--- src/rtl/delay_line_array_if.sv ---
// Bus bundle for delay_line_array: lane data, delay-config handshake and edge-counter readout.
interface delay_line_array_if #(
    parameter int CHANNELS = 4,
    parameter int WIDTH    = 1,
    parameter int DEPTH    = 16
);
    localparam int DW = $clog2(DEPTH);
    localparam int CW = (CHANNELS > 1) ? $clog2(CHANNELS) : 1;

    logic                      ena;
    logic [CHANNELS*WIDTH-1:0] din;
    logic [CHANNELS*WIDTH-1:0] dout;
    logic                      cfg_valid;
    logic                      cfg_ready;
    logic [CW-1:0]             cfg_chan;
    logic [DW-1:0]             cfg_delay;
    logic [CHANNELS-1:0]       busy;
    logic [CW-1:0]             cnt_sel;
    logic                      cnt_clr;
    logic [7:0]                cnt_out;

    modport master (
        output ena, din, cfg_valid, cfg_chan, cfg_delay, cnt_sel, cnt_clr,
        input  dout, cfg_ready, busy, cnt_out
    );

    modport slave (
        input  ena, din, cfg_valid, cfg_chan, cfg_delay, cnt_sel, cnt_clr,
        output dout, cfg_ready, busy, cnt_out
    );
endinterface

--- src/rtl/delay_line_array.sv ---
// Multi-lane programmable delay line with per-lane flush on reconfiguration.
// Optional per-lane rising-edge counters are built when DLY_EDGE_CNT_EN is defined.
module delay_line_array #(
    parameter int CHANNELS = 4,
    parameter int WIDTH    = 1,
    parameter int DEPTH    = 16
) (
    input logic               clk,
    input logic               rst_n,
    delay_line_array_if.slave bus
);
    localparam int DW = $clog2(DEPTH);
    localparam int CW = (CHANNELS > 1) ? $clog2(CHANNELS) : 1;
    localparam logic [DW:0] FC_ONE = 1;

    typedef enum logic {RUN, FLUSH} lane_state_t;

    logic [WIDTH-1:0]          r_sr    [CHANNELS][DEPTH];
    logic [DW-1:0]             r_delay [CHANNELS];
    logic [DW:0]               r_fc    [CHANNELS];
    lane_state_t               r_state [CHANNELS];
    logic [CHANNELS*WIDTH-1:0] r_dout;
    logic [CHANNELS*WIDTH-1:0] w_doutNext;
    logic [CHANNELS-1:0]       w_busy;
    logic                      w_cfgReady;
    logic                      w_accept;
    logic [7:0]                w_cntOut;

    // Output tap reads the pre-shift history at the lane's delay; flushing lanes are blanked.
    always_comb begin
        w_busy     = '0;
        w_doutNext = '0;
        for (int c = 0; c < CHANNELS; c++) begin
            w_busy[c] = (r_state[c] == FLUSH);
            w_doutNext[c*WIDTH +: WIDTH] = (r_state[c] == FLUSH) ? '0 : r_sr[c][r_delay[c]];
        end
    end

    assign w_cfgReady = bus.ena & ~|w_busy;
    assign w_accept   = bus.cfg_valid & w_cfgReady;

    always_ff @(posedge clk) begin
        if (!rst_n) begin
            r_dout <= '0;
            for (int c = 0; c < CHANNELS; c++) begin
                r_delay[c] <= '0;
                r_fc[c]    <= '0;
                r_state[c] <= RUN;
                for (int i = 0; i < DEPTH; i++) begin
                    r_sr[c][i] <= '0;
                end
            end
        end else if (bus.ena) begin
            r_dout <= w_doutNext;
            for (int c = 0; c < CHANNELS; c++) begin
                r_sr[c][0] <= bus.din[c*WIDTH +: WIDTH];
                for (int i = 1; i < DEPTH; i++) begin
                    r_sr[c][i] <= r_sr[c][i-1];
                end
                // Out-of-range channel codes never match a lane, so they complete as no-ops.
                if (w_accept && (bus.cfg_chan == CW'(c))) begin
                    r_delay[c] <= bus.cfg_delay;
                    r_fc[c]    <= {1'b0, bus.cfg_delay} + FC_ONE;
                    r_state[c] <= FLUSH;
                end else if (r_state[c] == FLUSH) begin
                    r_fc[c] <= r_fc[c] - FC_ONE;
                    if (r_fc[c] == FC_ONE) begin
                        r_state[c] <= RUN;
                    end
                end
            end
        end
    end

`ifdef DLY_EDGE_CNT_EN
    logic [7:0] r_cnt [CHANNELS];

    // Clear takes priority over a coincident rising edge; counts saturate at 255.
    always_ff @(posedge clk) begin
        for (int c = 0; c < CHANNELS; c++) begin
            if (!rst_n || bus.cnt_clr) begin
                r_cnt[c] <= '0;
            end else if (bus.ena && !r_dout[c*WIDTH] && w_doutNext[c*WIDTH] && (r_cnt[c] != 8'hFF)) begin
                r_cnt[c] <= r_cnt[c] + 8'd1;
            end
        end
    end

    always_comb begin
        w_cntOut = '0;
        if (int'(bus.cnt_sel) < CHANNELS) begin
            w_cntOut = r_cnt[bus.cnt_sel];
        end
    end
`else
    logic w_unused;
    assign w_unused = ^{bus.cnt_sel, bus.cnt_clr};
    assign w_cntOut = '0;
`endif

    assign bus.dout      = r_dout;
    assign bus.busy      = w_busy;
    assign bus.cfg_ready = w_cfgReady;
    assign bus.cnt_out   = w_cntOut;
endmodule

--- src/flat_wrapper.sv ---
// flat-port wrapper written by rule: the top's interface ports become plain ports
module delay_line_array_flat 
#(
    parameter int CHANNELS = 4,
    parameter int WIDTH    = 1,
    parameter int DEPTH    = 16
)
  (clk, rst_n, bus_ena, bus_din, bus_cfg_valid, bus_cfg_chan, bus_cfg_delay, bus_cnt_sel, bus_cnt_clr, bus_dout, bus_cfg_ready, bus_busy, bus_cnt_out);
  delay_line_array_if #(.CHANNELS(CHANNELS), .WIDTH(WIDTH), .DEPTH(DEPTH)) bus_i ();
  input logic clk;
  input logic rst_n;
  input wire logic [$bits(bus_i.ena)-1:0] bus_ena;
  input wire logic [$bits(bus_i.din)-1:0] bus_din;
  input wire logic [$bits(bus_i.cfg_valid)-1:0] bus_cfg_valid;
  input wire logic [$bits(bus_i.cfg_chan)-1:0] bus_cfg_chan;
  input wire logic [$bits(bus_i.cfg_delay)-1:0] bus_cfg_delay;
  input wire logic [$bits(bus_i.cnt_sel)-1:0] bus_cnt_sel;
  input wire logic [$bits(bus_i.cnt_clr)-1:0] bus_cnt_clr;
  output wire logic [$bits(bus_i.dout)-1:0] bus_dout;
  output wire logic [$bits(bus_i.cfg_ready)-1:0] bus_cfg_ready;
  output wire logic [$bits(bus_i.busy)-1:0] bus_busy;
  output wire logic [$bits(bus_i.cnt_out)-1:0] bus_cnt_out;
  assign bus_i.ena = bus_ena;
  assign bus_i.din = bus_din;
  assign bus_i.cfg_valid = bus_cfg_valid;
  assign bus_i.cfg_chan = bus_cfg_chan;
  assign bus_i.cfg_delay = bus_cfg_delay;
  assign bus_i.cnt_sel = bus_cnt_sel;
  assign bus_i.cnt_clr = bus_cnt_clr;
  assign bus_dout = bus_i.dout;
  assign bus_cfg_ready = bus_i.cfg_ready;
  assign bus_busy = bus_i.busy;
  assign bus_cnt_out = bus_i.cnt_out;
  delay_line_array #(.CHANNELS(CHANNELS), .WIDTH(WIDTH), .DEPTH(DEPTH)) u_core (.clk(clk), .rst_n(rst_n), .bus(bus_i));
endmodule
--- config.mk ---
export PLATFORM = ihp-sg13g2
export DESIGN_NAME = delay_line_array_flat
export DESIGN_NICKNAME = d
export VERILOG_FILES = /design/src/rtl/delay_line_array_if.sv /design/src/rtl/delay_line_array.sv /design/src/flat_wrapper.sv
export SDC_FILE = /design/constraint.sdc
export NUM_CORES = 1
export LEC_CHECK = 0
export ABC_AREA = 1
export BUFFER_PORTS_ARGS = -buffer_cell sg13g2_buf_2
export CAP_MARGIN = 25
export CORE_MARGIN = 20
export CORE_UTILIZATION = 35
export DETAILED_ROUTE_END_ITERATION = 10
export SYNTH_ARGS = -nofsm -noshare
export SYNTH_HDL_FRONTEND = slang
export SYNTH_SLANG_ARGS = --single-unit
--- constraint.sdc ---
create_clock -name clk -period 3.1 [get_ports clk]
set_input_delay 0.155 -clock clk [delete_from_list [all_inputs] [get_ports clk]]
set_output_delay 0.155 -clock clk [all_outputs]
set_load 0.02 [all_outputs]
==> impl_results.md, run 1 <==
- Max IR drop VDD: approximately 4.7 mV
- Cts bufs inserted: 17
- Number of max-fanout violations in the final report: 1
- Vert. Die Dim: 211 µm
- Violated checks: fanout limit
- Post-Route WL: 15.9 mm
- Clock Latency Late Sink: 300 ps
- Final-report hold violation count: 0
- Post-synthesis cell count: about 730
- First-pass GRT wire length: about 26 mm
- Worst Skew: 5.52 ps
- Wire per inst: roughly 18 µm
- Leak: between 1000 and 1500 nW
- ANT cells: 0
- Outcome: finished, violations left
- DIE AREA: between 40000 and 50000 µm²
- Fillers: between 1500 and 2000
- Average size of a mapped cell: 14.0 µm²
- Clock Sinks: 108
- Post-synth top area cell: dfrbpq_1
- Width of the die: around 210 µm
- Crit path max fanout: 6
- Crit Path Class: reg -> reg
- TritonRoute pass-1 iters: 4
- GP Congestion: slightly below 0.5
- I/O pins: 34
- Compound-cell area share of the yosys netlist: under 10%
- Slowest stage cell, crit path: nand3_1
- Final #Nets: approximately 900
- Fmax: 742 MHz
- DR vias: 4468
- Worst-Margin Slew: 397 ps
- Share of the synthesized area in the top cell type: approximately 52%
- PostCTS Resize Cnt: 0
- Slew HR: 84.1%
- Via density: between 5 and 6
- Slew Limit Fails: 0
- Power Density: ~270 nW/µm²
- WHS: 27.2 ps
- CP required: roughly 3300 ps
- Num tapcells: 0
- Worst Hold Class: in -> reg
- Gr ovfl total: 0
- Detail Route Antenna Nets: 0
- Port buffer count: 22
- Total core area: 28300 µm²
- Setup Buffers After CTS: 0
- Finished Layout Cells: about 880
- TritonCTS clock tree: done
- Cell row count: 44
- Critical path, cell by cell: inv_4, nand3_1, nor3_2, nand3_1, nand2_2, nor2_2, nand2_1, nand2_1
- Share of post-route cells with drive strength above 1: approximately 7.4%
- Crit path max-delay family: simple AND/OR/NAND/NOR gates
- Slowest stage delay, CP: 320 ps
- Final setup fails: 0
- Combinational family with the most area after synthesis: simple AND/OR/NAND/NOR gates
- Yosys reg bits: around 110
- DR iter-0 viols: 229
- YS warnings: 1
- RSZ-0062 raised after global routing: false
- Buf/Inv on CP: 1
- # Max-Cap Violations: 0
- Post-synthesis mux area share: 0%
- Final TNS setup: 0 ps
- DP Cell Count: 856
- Pin count of the biggest net entering global routing: 17
- Reg area: approximately 5300 µm²
- Layout area overhead: 16.8%
- Startpoint types: flip-flop
- H-tree Lvls: 4
- Tmin final: ~1300 ps
- Clock-pin slew on the worst setup and hold paths: roughly 30 ps
- XOR/XNOR share of the synthesized area: 1.57%
- Worst EP arrival: 1530 ps
- Vias in the first global route: 4468
- Initial antenna violation count: 0
- CTS Buffer Depth: 2
- Clk root buf: buf_8
- Number of hold buffers added after CTS: 0
- Netlist Area Pre-Place: between 10000 and 15000 µm²
- Top cells by area, synth: dfrbpq_1 (52%), nand2_1 (16%), o21ai_1 (7.9%)
- DRC violations left: 0
- Starting Density: 36.0%
- Hpwl dp: 12.3 mm
- CP Capture Type: flip-flop
- Simple-gate portion of the synthesized area: between 20% and 30%
- Most used flip-flop cell after synthesis: dfrbpq_1
- Final Cycle Share: approximately 43%
- Multi-input gate area: ~4000 µm²
- Synth unique cells: 26
- Seq/Total Area, Yosys: ~52%
- Total GRT Usage: between 4 and 5%
[cells by family (layout without fill, tap and decap cells)]
kind of cell / Yosys count / count (layout)
flip-flops: 108 / 108
AO/OA/AOI/OAI: 109 / 109
AND/OR/NAND/NOR: 355 / 355
XOR/XNOR: 11 / 11
other: 2 / 116
buffers and inverters: 143 / 179
[worst paths after layout]
path / startpoint / depth (start not counted) / slack (ps) / end
min: bus_din[1] / 3 / 30 / u_core.r_sr[0][31]
max: u_core.r_state[0][1] / 8 / 1750 / u_core.r_fc[2][4]
max reg2reg: u_core.r_state[0][1] / 8 / 1750 / u_core.r_fc[2][4]
min reg2reg: u_core.r_sr[0][17] / 2 / 290 / u_core.r_sr[0][17]
[through the flow]
step	setup WS [ps]	total power (W)	area (µm²)	utilization [%]
CTS	1750	0.00327	11900	42.0
global placement	1590	0.00209	11100	39.2
floorplan	2070	0.00206	11000	-
finish	1750	0.00324	11900	42.0
detailed placement	1560	0.00209	11100	39.2
global route	1620	0.00335	11900	42.0
[worst reg2reg max path: cells and delay by family, from the launching register on]
kind	cells	stage delay (ps)
buffers and inverters	1	40
and+or+nand+nor	7	940
DFF	1	240
[cell type report]
class                      instances  area share, %
tie                              116           7.07
sequential                       108           44.4
multi-input combinational        475           33.5
timing repair buffer              49           3.40
inverter                         109           5.15
clock buffer                      17           6.29
clock inverter                     4          0.183
[layer usage]
layer	vias up	GRT usage, %	wire length, µm
Metal1	2536	-	-
Metal2	1873	12.5	8590
Metal3	57	7.96	6940
Metal4	2	0.0298	352
Metal5	-	0	12
[flip-flops by register name, summed over array words and instances (netlist names)]
signal and flops:
u_core.bus.dout 4, u_core.r_fc 20, u_core.r_state 4, u_core.r_delay 16, u_core.r_sr 64
[cells in the mapped netlist (2+ instances only)]
master and instances:
buf_1 25, a21oi_1 6, buf_8 2, dfrbpq_1 108
nor2b_1 6, nand2b_1 7, inv_1 104, o21ai_1 89
nand2_2 9, nor2_2 9, nor2_1 29, inv_2 2
nor4_1 3, nand2_1 225, xnor2_1 6, nand3_1 60
nor3_1 3, a22oi_1 14, nor2b_2 2, xor2_1 5
inv_4 3, buf_2 7
[cell usage in the layout, fill, tap and decap left out, drive strengths merged]
| master | instances |
|---|---|
| a22oi | 14 |
| nand3 | 60 |
| nand2b | 7 |
| buf | 65 |
| o21ai | 89 |
| tiehi | 108 |
| dlygate4sd3 | 1 |
| inv | 113 |
| xnor2 | 6 |
| nor4 | 3 |
| xor2 | 5 |
| nor3 | 4 |
| or2 | 1 |
| nor2b | 8 |
| a21oi | 6 |
| nor2 | 38 |
| tielo | 8 |
| nand2 | 234 |
| dfrbpq | 108 |
[report_power, final]
part           total, W  internal (W)  switching, W
registers       0.00193       0.00192     0.0000122
logic          0.000148     0.0000458      0.000102
clock network   0.00117      0.000777      0.000389
total           0.00324       0.00274      0.000503
(Power assumes the default switching activity.)
==> run 2, diff against run 1 <==
==> constraint.sdc (replaced) <==
create_clock -name clk -period 1.4 [get_ports clk]
set_input_delay 0.07 -clock clk [delete_from_list [all_inputs] [get_ports clk]]
set_output_delay 0.07 -clock clk [all_outputs]
set_load 0.02 [all_outputs]
==> impl_results.md, run 2 (synthesis results as in run 1) <==
- Psw: ~0.0011 W
- Vert. Die Dim: between 200 and 250 µm
- WL Metal2: just under 9 mm
- Worst-Margin Slew: 295 ps
- Fmax: 816 MHz
- Clock Sinks: 108
- Comb pwr share: between 4 and 5%
- Num tapcells: 0
- WL Metal3: 7.23 mm
- DIE AREA: roughly 44000 µm²
- Clock Latency Late Sink: around 300 ps
- Violated checks: fanout limit
- Cell row count: 44
- Final #Nets: roughly 910
- Layout area overhead: 18.5%
- Critical path, cell by cell: inv_4, nand3_1, nor3_2, nand3_1, nand2_2, nor2_2, nand2_1, nand2_2
- Clk root buf: buf_8
- Slowest stage cell, crit path: dfrbpq_1
- Gr ovfl total: 0
- Total GRT Usage: 5.13%
- Slew HR: around nine tenths
- Buf/Inv on CP: 1
- CP Capture Type: flip-flop
- Number of max-fanout violations in the final report: 1
- Final TNS setup: 0 ps
- ANT cells: 0
- Crit path max fanout: 6
- RSZ-0062 raised after global routing: false
- H-tree Lvls: 4
- Power Density: about 600 nW/µm²
- Post-DP Area: between 10000 and 15000 µm²
- DRC violations left: 0
- Detail Route Antenna Nets: 0
- Vias in the first global route: 4667
- CP required: 1590 ps
- DR vias: about 4600
- Outcome: finished, violations left
- Startpoint types: flip-flop
- # Max-Cap Violations: 0
- GP Congestion: about 0.48
- Clock-pin slew on the worst setup and hold paths: 30 ps
- Starting Density: a little over a third
- Leak: 1070 nW
- I/O pins: 34
- Final Cycle Share: between 80% and 90%
- Most common cell after layout, fill and taps aside: nand2_1
- CTS Buffer Depth: 2
- Tmin final: around 1200 ps
- Layout Cell Area excl Fill: approximately 12000 µm²
- Width of the die: between 200 and 250 µm
- First-pass GRT wire length: 26.9 mm
- Worst Hold Class: in -> reg
- Crit Path Class: reg -> reg
- Most frequent cells in the layout: nand2_1 (225), inv_1 (108), dfrbpq_1 (108), tiehi (108), o21ai_1 (89)
- Switching Share: 15.6%
- Int Power: a little over 0.006 W
- Port buffer count: 22
- Setup Buffers After CTS: 0
- DR iter-0 viols: 200
- PostCTS Resize Cnt: 0
- Wire per inst: approximately 18 µm
- Max IR drop VDD: a little over 8 mV
- Share of post-route cells with drive strength above 1: about 7.5%
- Pin count of the biggest net entering global routing: 17
- Final-report hold violation count: 0
- Via density: slightly above 5
- Largest regs: u_core.r_sr: 64 flops, u_core.r_fc: 20 flops, u_core.r_delay: 16 flops
- TritonCTS clock tree: done
- Slew Limit Fails: 0
- Max Used Layer: Metal4
- Hpwl dp: approximately 12 mm
- Initial antenna violation count: 0
- Post-Route WL: ~16 mm
- Clock Power Share: roughly 36%
- Final setup fails: 0
- Flop pwr share: 59.3%
- Biggest register: u_core.r_sr
- Worst EP arrival: ~1400 ps
- Cts bufs inserted: 17
- Worst Skew: a little under 5 ps
- Crit path max-delay family: simple AND/OR/NAND/NOR gates
- Max reg flops: 64
- Overall power: 0.00721 W
- TritonRoute pass-1 iters: 4
- DR WL Metal4: 194 µm
- Slowest stage delay, CP: 240 ps
- Total core area: roughly 28000 µm²
run 2: changes by cell type in the layout (fill, tap and decap cells not counted):
cell,change
buf_1,+1
buf_2,+2
dlygate4sd3_1,+9
run 2: worst min-delay path, stage by stage:
cell,delay [ps]
buf_2,60
nor2_1,70
nand3_1,100
a22oi_1,70
run 2: path summary, 6_finish.rpt:
path         slack (ps)  cells after the start              endpoint            startpoint
max                 170                      8     u_core.r_fc[3][0]  u_core.r_state[0][1]
min                 100                      4  u_core.r_state[0][0]       bus_cfg_chan[1]
max reg2reg         170                      8     u_core.r_fc[3][0]  u_core.r_state[0][1]
min reg2reg         290                      2     u_core.r_sr[0][1]     u_core.r_sr[0][1]
run 2: power by group through the flow:
| stage | sequential [W] | combinational (W) | clock (W) |
|---|---|---|---|
| floorplan | 0.00431 | 0.000245 | 0 |
| global placement | 0.00431 | 0.000321 | 0 |
| detailed placement | 0.00431 | 0.000323 | 0 |
| CTS | 0.00427 | 0.000341 | 0.00265 |
| global route | 0.00427 | 0.000391 | 0.00277 |
| finish | 0.00427 | 0.000344 | 0.00259 |
run 2: cell type report:
type,instances,area (µm²)
tie,116,842
clock inverter,4,21.8
inverter,109,613
timing repair buffer,61,577
sequential,108,5290
fill,1772,16300
multi-input combinational,475,3990
clock buffer,17,749
run 2: per-layer routing:
layer	track usage, %	up-vias
Metal5	0	-
Metal2	12.6	1962
Metal3	8.38	36
Metal1	-	2568
Metal4	0	0
run 2: per-stage QoR:
step / utilization [%] / hold slack [ps] / instances / worst slack [ps]
detailed placement: 39.3 / 258 / 859 / 200
global placement: 39.3 / 253 / 859 / 210
global route: 42.6 / 103 / 890 / 75.9
floorplan: - / 169 / 842 / 373
finish: 42.6 / 104 / 890 / 175
CTS: 42.6 / 64.0 / 890 / 159
run 2: timing repair:
action	CTS	global route
endpoints found under the hold margin	11	0
hold buffers	10	0
endpoints found under the setup margin	0	0
==> run 3, diff against run 2 <==
--- a/config.mk
+++ b/config.mk
@@ -9,8 +9,10 @@
 export BUFFER_PORTS_ARGS = -buffer_cell sg13g2_buf_2
 export CAP_MARGIN = 25
 export CORE_MARGIN = 20
-export CORE_UTILIZATION = 35
+export CORE_UTILIZATION = 60
 export DETAILED_ROUTE_END_ITERATION = 10
+export HOLD_SLACK_MARGIN = 0.12
+export PLACE_DENSITY = 0.82
 export SYNTH_ARGS = -nofsm -noshare
 export SYNTH_HDL_FRONTEND = slang
 export SYNTH_SLANG_ARGS = --single-unit
==> impl_results.md, run 3 (synthesis results as in run 1) <==
- I/O pins: 34
- Crit path max fanout: 8
- Buf/Inv on CP: 4
- Tmin final: ~1300 ps
- Wire per inst: approximately 18 µm
- Crit Path Class: in -> reg
- CP required: 1630 ps
- Slowest stage cell, crit path: dlygate4sd3_1
- Starting Density: a little over three fifths
- Post-DP Area: ~11000 µm²
- Slew Limit Fails: 0
- Largest regs: u_core.r_sr: 64 flops, u_core.r_fc: 20 flops, u_core.r_delay: 16 flops
- DIE AREA: ~29000 µm²
- Critical path startpoint: rst_n
- Clock-pin slew on the worst setup and hold paths: ~40 ps
- Violated checks: fanout limit
- Most common cell after layout, fill and taps aside: nand2_1
- RR Endpoint: u_core.r_state[0][0]
- Clock Latency Late Sink: 340 ps
- Slew HR: just over 90%
- Worst Hold Class: in -> reg
- Cell row count: 33
- Width of the die: 170 µm
- Worst r2r src: u_core.r_state[0][1]
- Startpoint types: input port
- CP dominant cell by count: dlygate4sd3_1
- RSZ-0062 raised after global routing: false
- Max IR drop VDD: 16.6 mV
- Final #Nets: slightly above 900
- DR vias: between 4000 and 5000
- Slowest stage delay, CP: between 300 and 400 ps
- Layout area overhead: 16.0%
- CP Capture Type: flip-flop
- ANT cells: 0
- CTS Buffer Depth: 2
- Leak: about 330 nW
- Biggest register: u_core.r_sr
- Fillers: 766
- R2R Setup Slk: around 90 ps
- Clock Sinks: 108
- H-tree Lvls: 4
- Outcome: finished, violations left
- Initial antenna violation count: 0
- Final TNS setup: 0 ps
- Final-report hold violation count: 0
- TritonCTS clock tree: done
- Final setup fails: 0
- Via density: around 5.3
- Pin count of the biggest net entering global routing: 17
- First-pass GRT wire length: 27.6 mm
- Worst-Margin Slew: 227 ps
- Setup crit end: u_core.r_state[0][0]
- R2R depth: 6
- Detail Route Antenna Nets: 0
- Clk root buf: buf_4
- Stages on worst setup path: 8
- Total GRT Usage: 8.11%
- Crit path max-delay family: buffers and inverters
- TritonRoute pass-1 iters: 4
- WL Metal2: around 8.8 mm
- DRC violations left: 0
- Post-Route WL: roughly 16 mm
- Vias in the first global route: ~4700
- Most frequent cells in the layout: nand2_1 (224), inv_1 (108), dfrbpq_1 (108), tiehi (108), o21ai_1 (89)
- Port buffer count: 22
- Critical path, cell by cell: dlygate4sd3_1, buf_2, nand2_2, nor2_2, inv_1, nor2b_1, a22oi_1, dlygate4sd3_1
- Number of max-fanout violations in the final report: 1
- WL Metal3: roughly 7 mm
- DR iter-0 viols: 188
- Fmax: 752 MHz
- Total core area: ~16000 µm²
- Max reg flops: 64
- Num tapcells: 0
- # Max-Cap Violations: 0
- Final Cycle Share: a little over nine tenths
- Power Density: approximately 520 nW/µm²
- Worst Skew: roughly 4.2 ps
- Vert. Die Dim: ~170 µm
- Share of post-route cells with drive strength above 1: approximately 7.5%
- GP Congestion: between 0.5 and 0.6
- Worst EP arrival: approximately 1600 ps
- Hpwl dp: between 10 and 15 mm
- Layout Cell Area excl Fill: 11800 µm²
- Gr ovfl total: 0
- Cts bufs inserted: 17
- DR WL Metal4: approximately 540 µm
[run 3: cell types whose count changed in the layout (fill, tap and decap cells not counted), moves of 4 or more]
cell | previous run | this run
dlygate4sd3_1 | 10 | 14
buf_1 | 27 | 33
buf_8 | 1 | 16
buf_16 | 16 | 0
[run 3: metrics by stage]
step	utilization [%]	hold WS [ps]	worst slack [ps]	std cells	total power, W
2_1_floorplan	-	169	373	842	0.00455
3_3_place_gp	68.8	248	266	861	0.00462
3_5_place_dp	68.8	248	211	861	0.00464
4_1_cts	72.7	270	22.9	896	0.00623
5_1_grt	72.9	268	9.95	899	0.00640
6_report	72.9	283	69.9	899	0.00620
[run 3: cell type report]
type / count / area (µm²) / area share (%)
clock inverter: 4 / 21.8 / 0.184
timing repair buffer: 70 / 677 / 5.72
multi-input combinational: 475 / 3990 / 33.7
inverter: 109 / 613 / 5.19
sequential: 108 / 5290 / 44.7
tie: 116 / 842 / 7.12
clock buffer: 17 / 392 / 3.31
[run 3: worst min path at each step]
stage | cells after the start | end | startpoint
finish | 4 | u_core.r_sr[1][31] | bus_din[3]
global route | 4 | u_core.r_sr[1][31] | bus_din[3]
CTS | 4 | u_core.r_sr[1][31] | bus_din[3]
detailed placement | 3 | u_core.r_sr[1][31] | bus_din[3]
global placement | 3 | u_core.r_sr[0][15] | bus_din[0]
floorplan | 2 | u_core.r_delay[0][2] | bus_cfg_delay[2]
[run 3: what timing repair did]
action | in CTS | in global routing
endpoints found under the setup margin | 0 | 1
endpoints found under the hold margin | 34 | 0
hold buffers | 14 | 0
resized for setup | 0 | 1
setup buffers | 0 | 3
[run 3: worst reg2reg max path, stage by stage, from the launching register on]
cell and delay, ps:
dfrbpq_1 230, inv_4 40, nand3_1 130, nor3_2 150
nand3_1 170, a22oi_1 100, dlygate4sd3_1 380
[run 3: power by group]
group / internal (W) / switching [W]
logic: 0.000123 / 0.000237
clock network: 0.000872 / 0.000704
registers: 0.00424 / 0.0000279
total: 0.00523 / 0.000969
[run 3: per-layer routing]
layer	track usage, %	up-vias	share of wire, %
Metal5	0	-	0
Metal4	0	0	3.3
Metal3	12.3	119	43
Metal2	21.1	2045	54
Metal1	-	2596	-
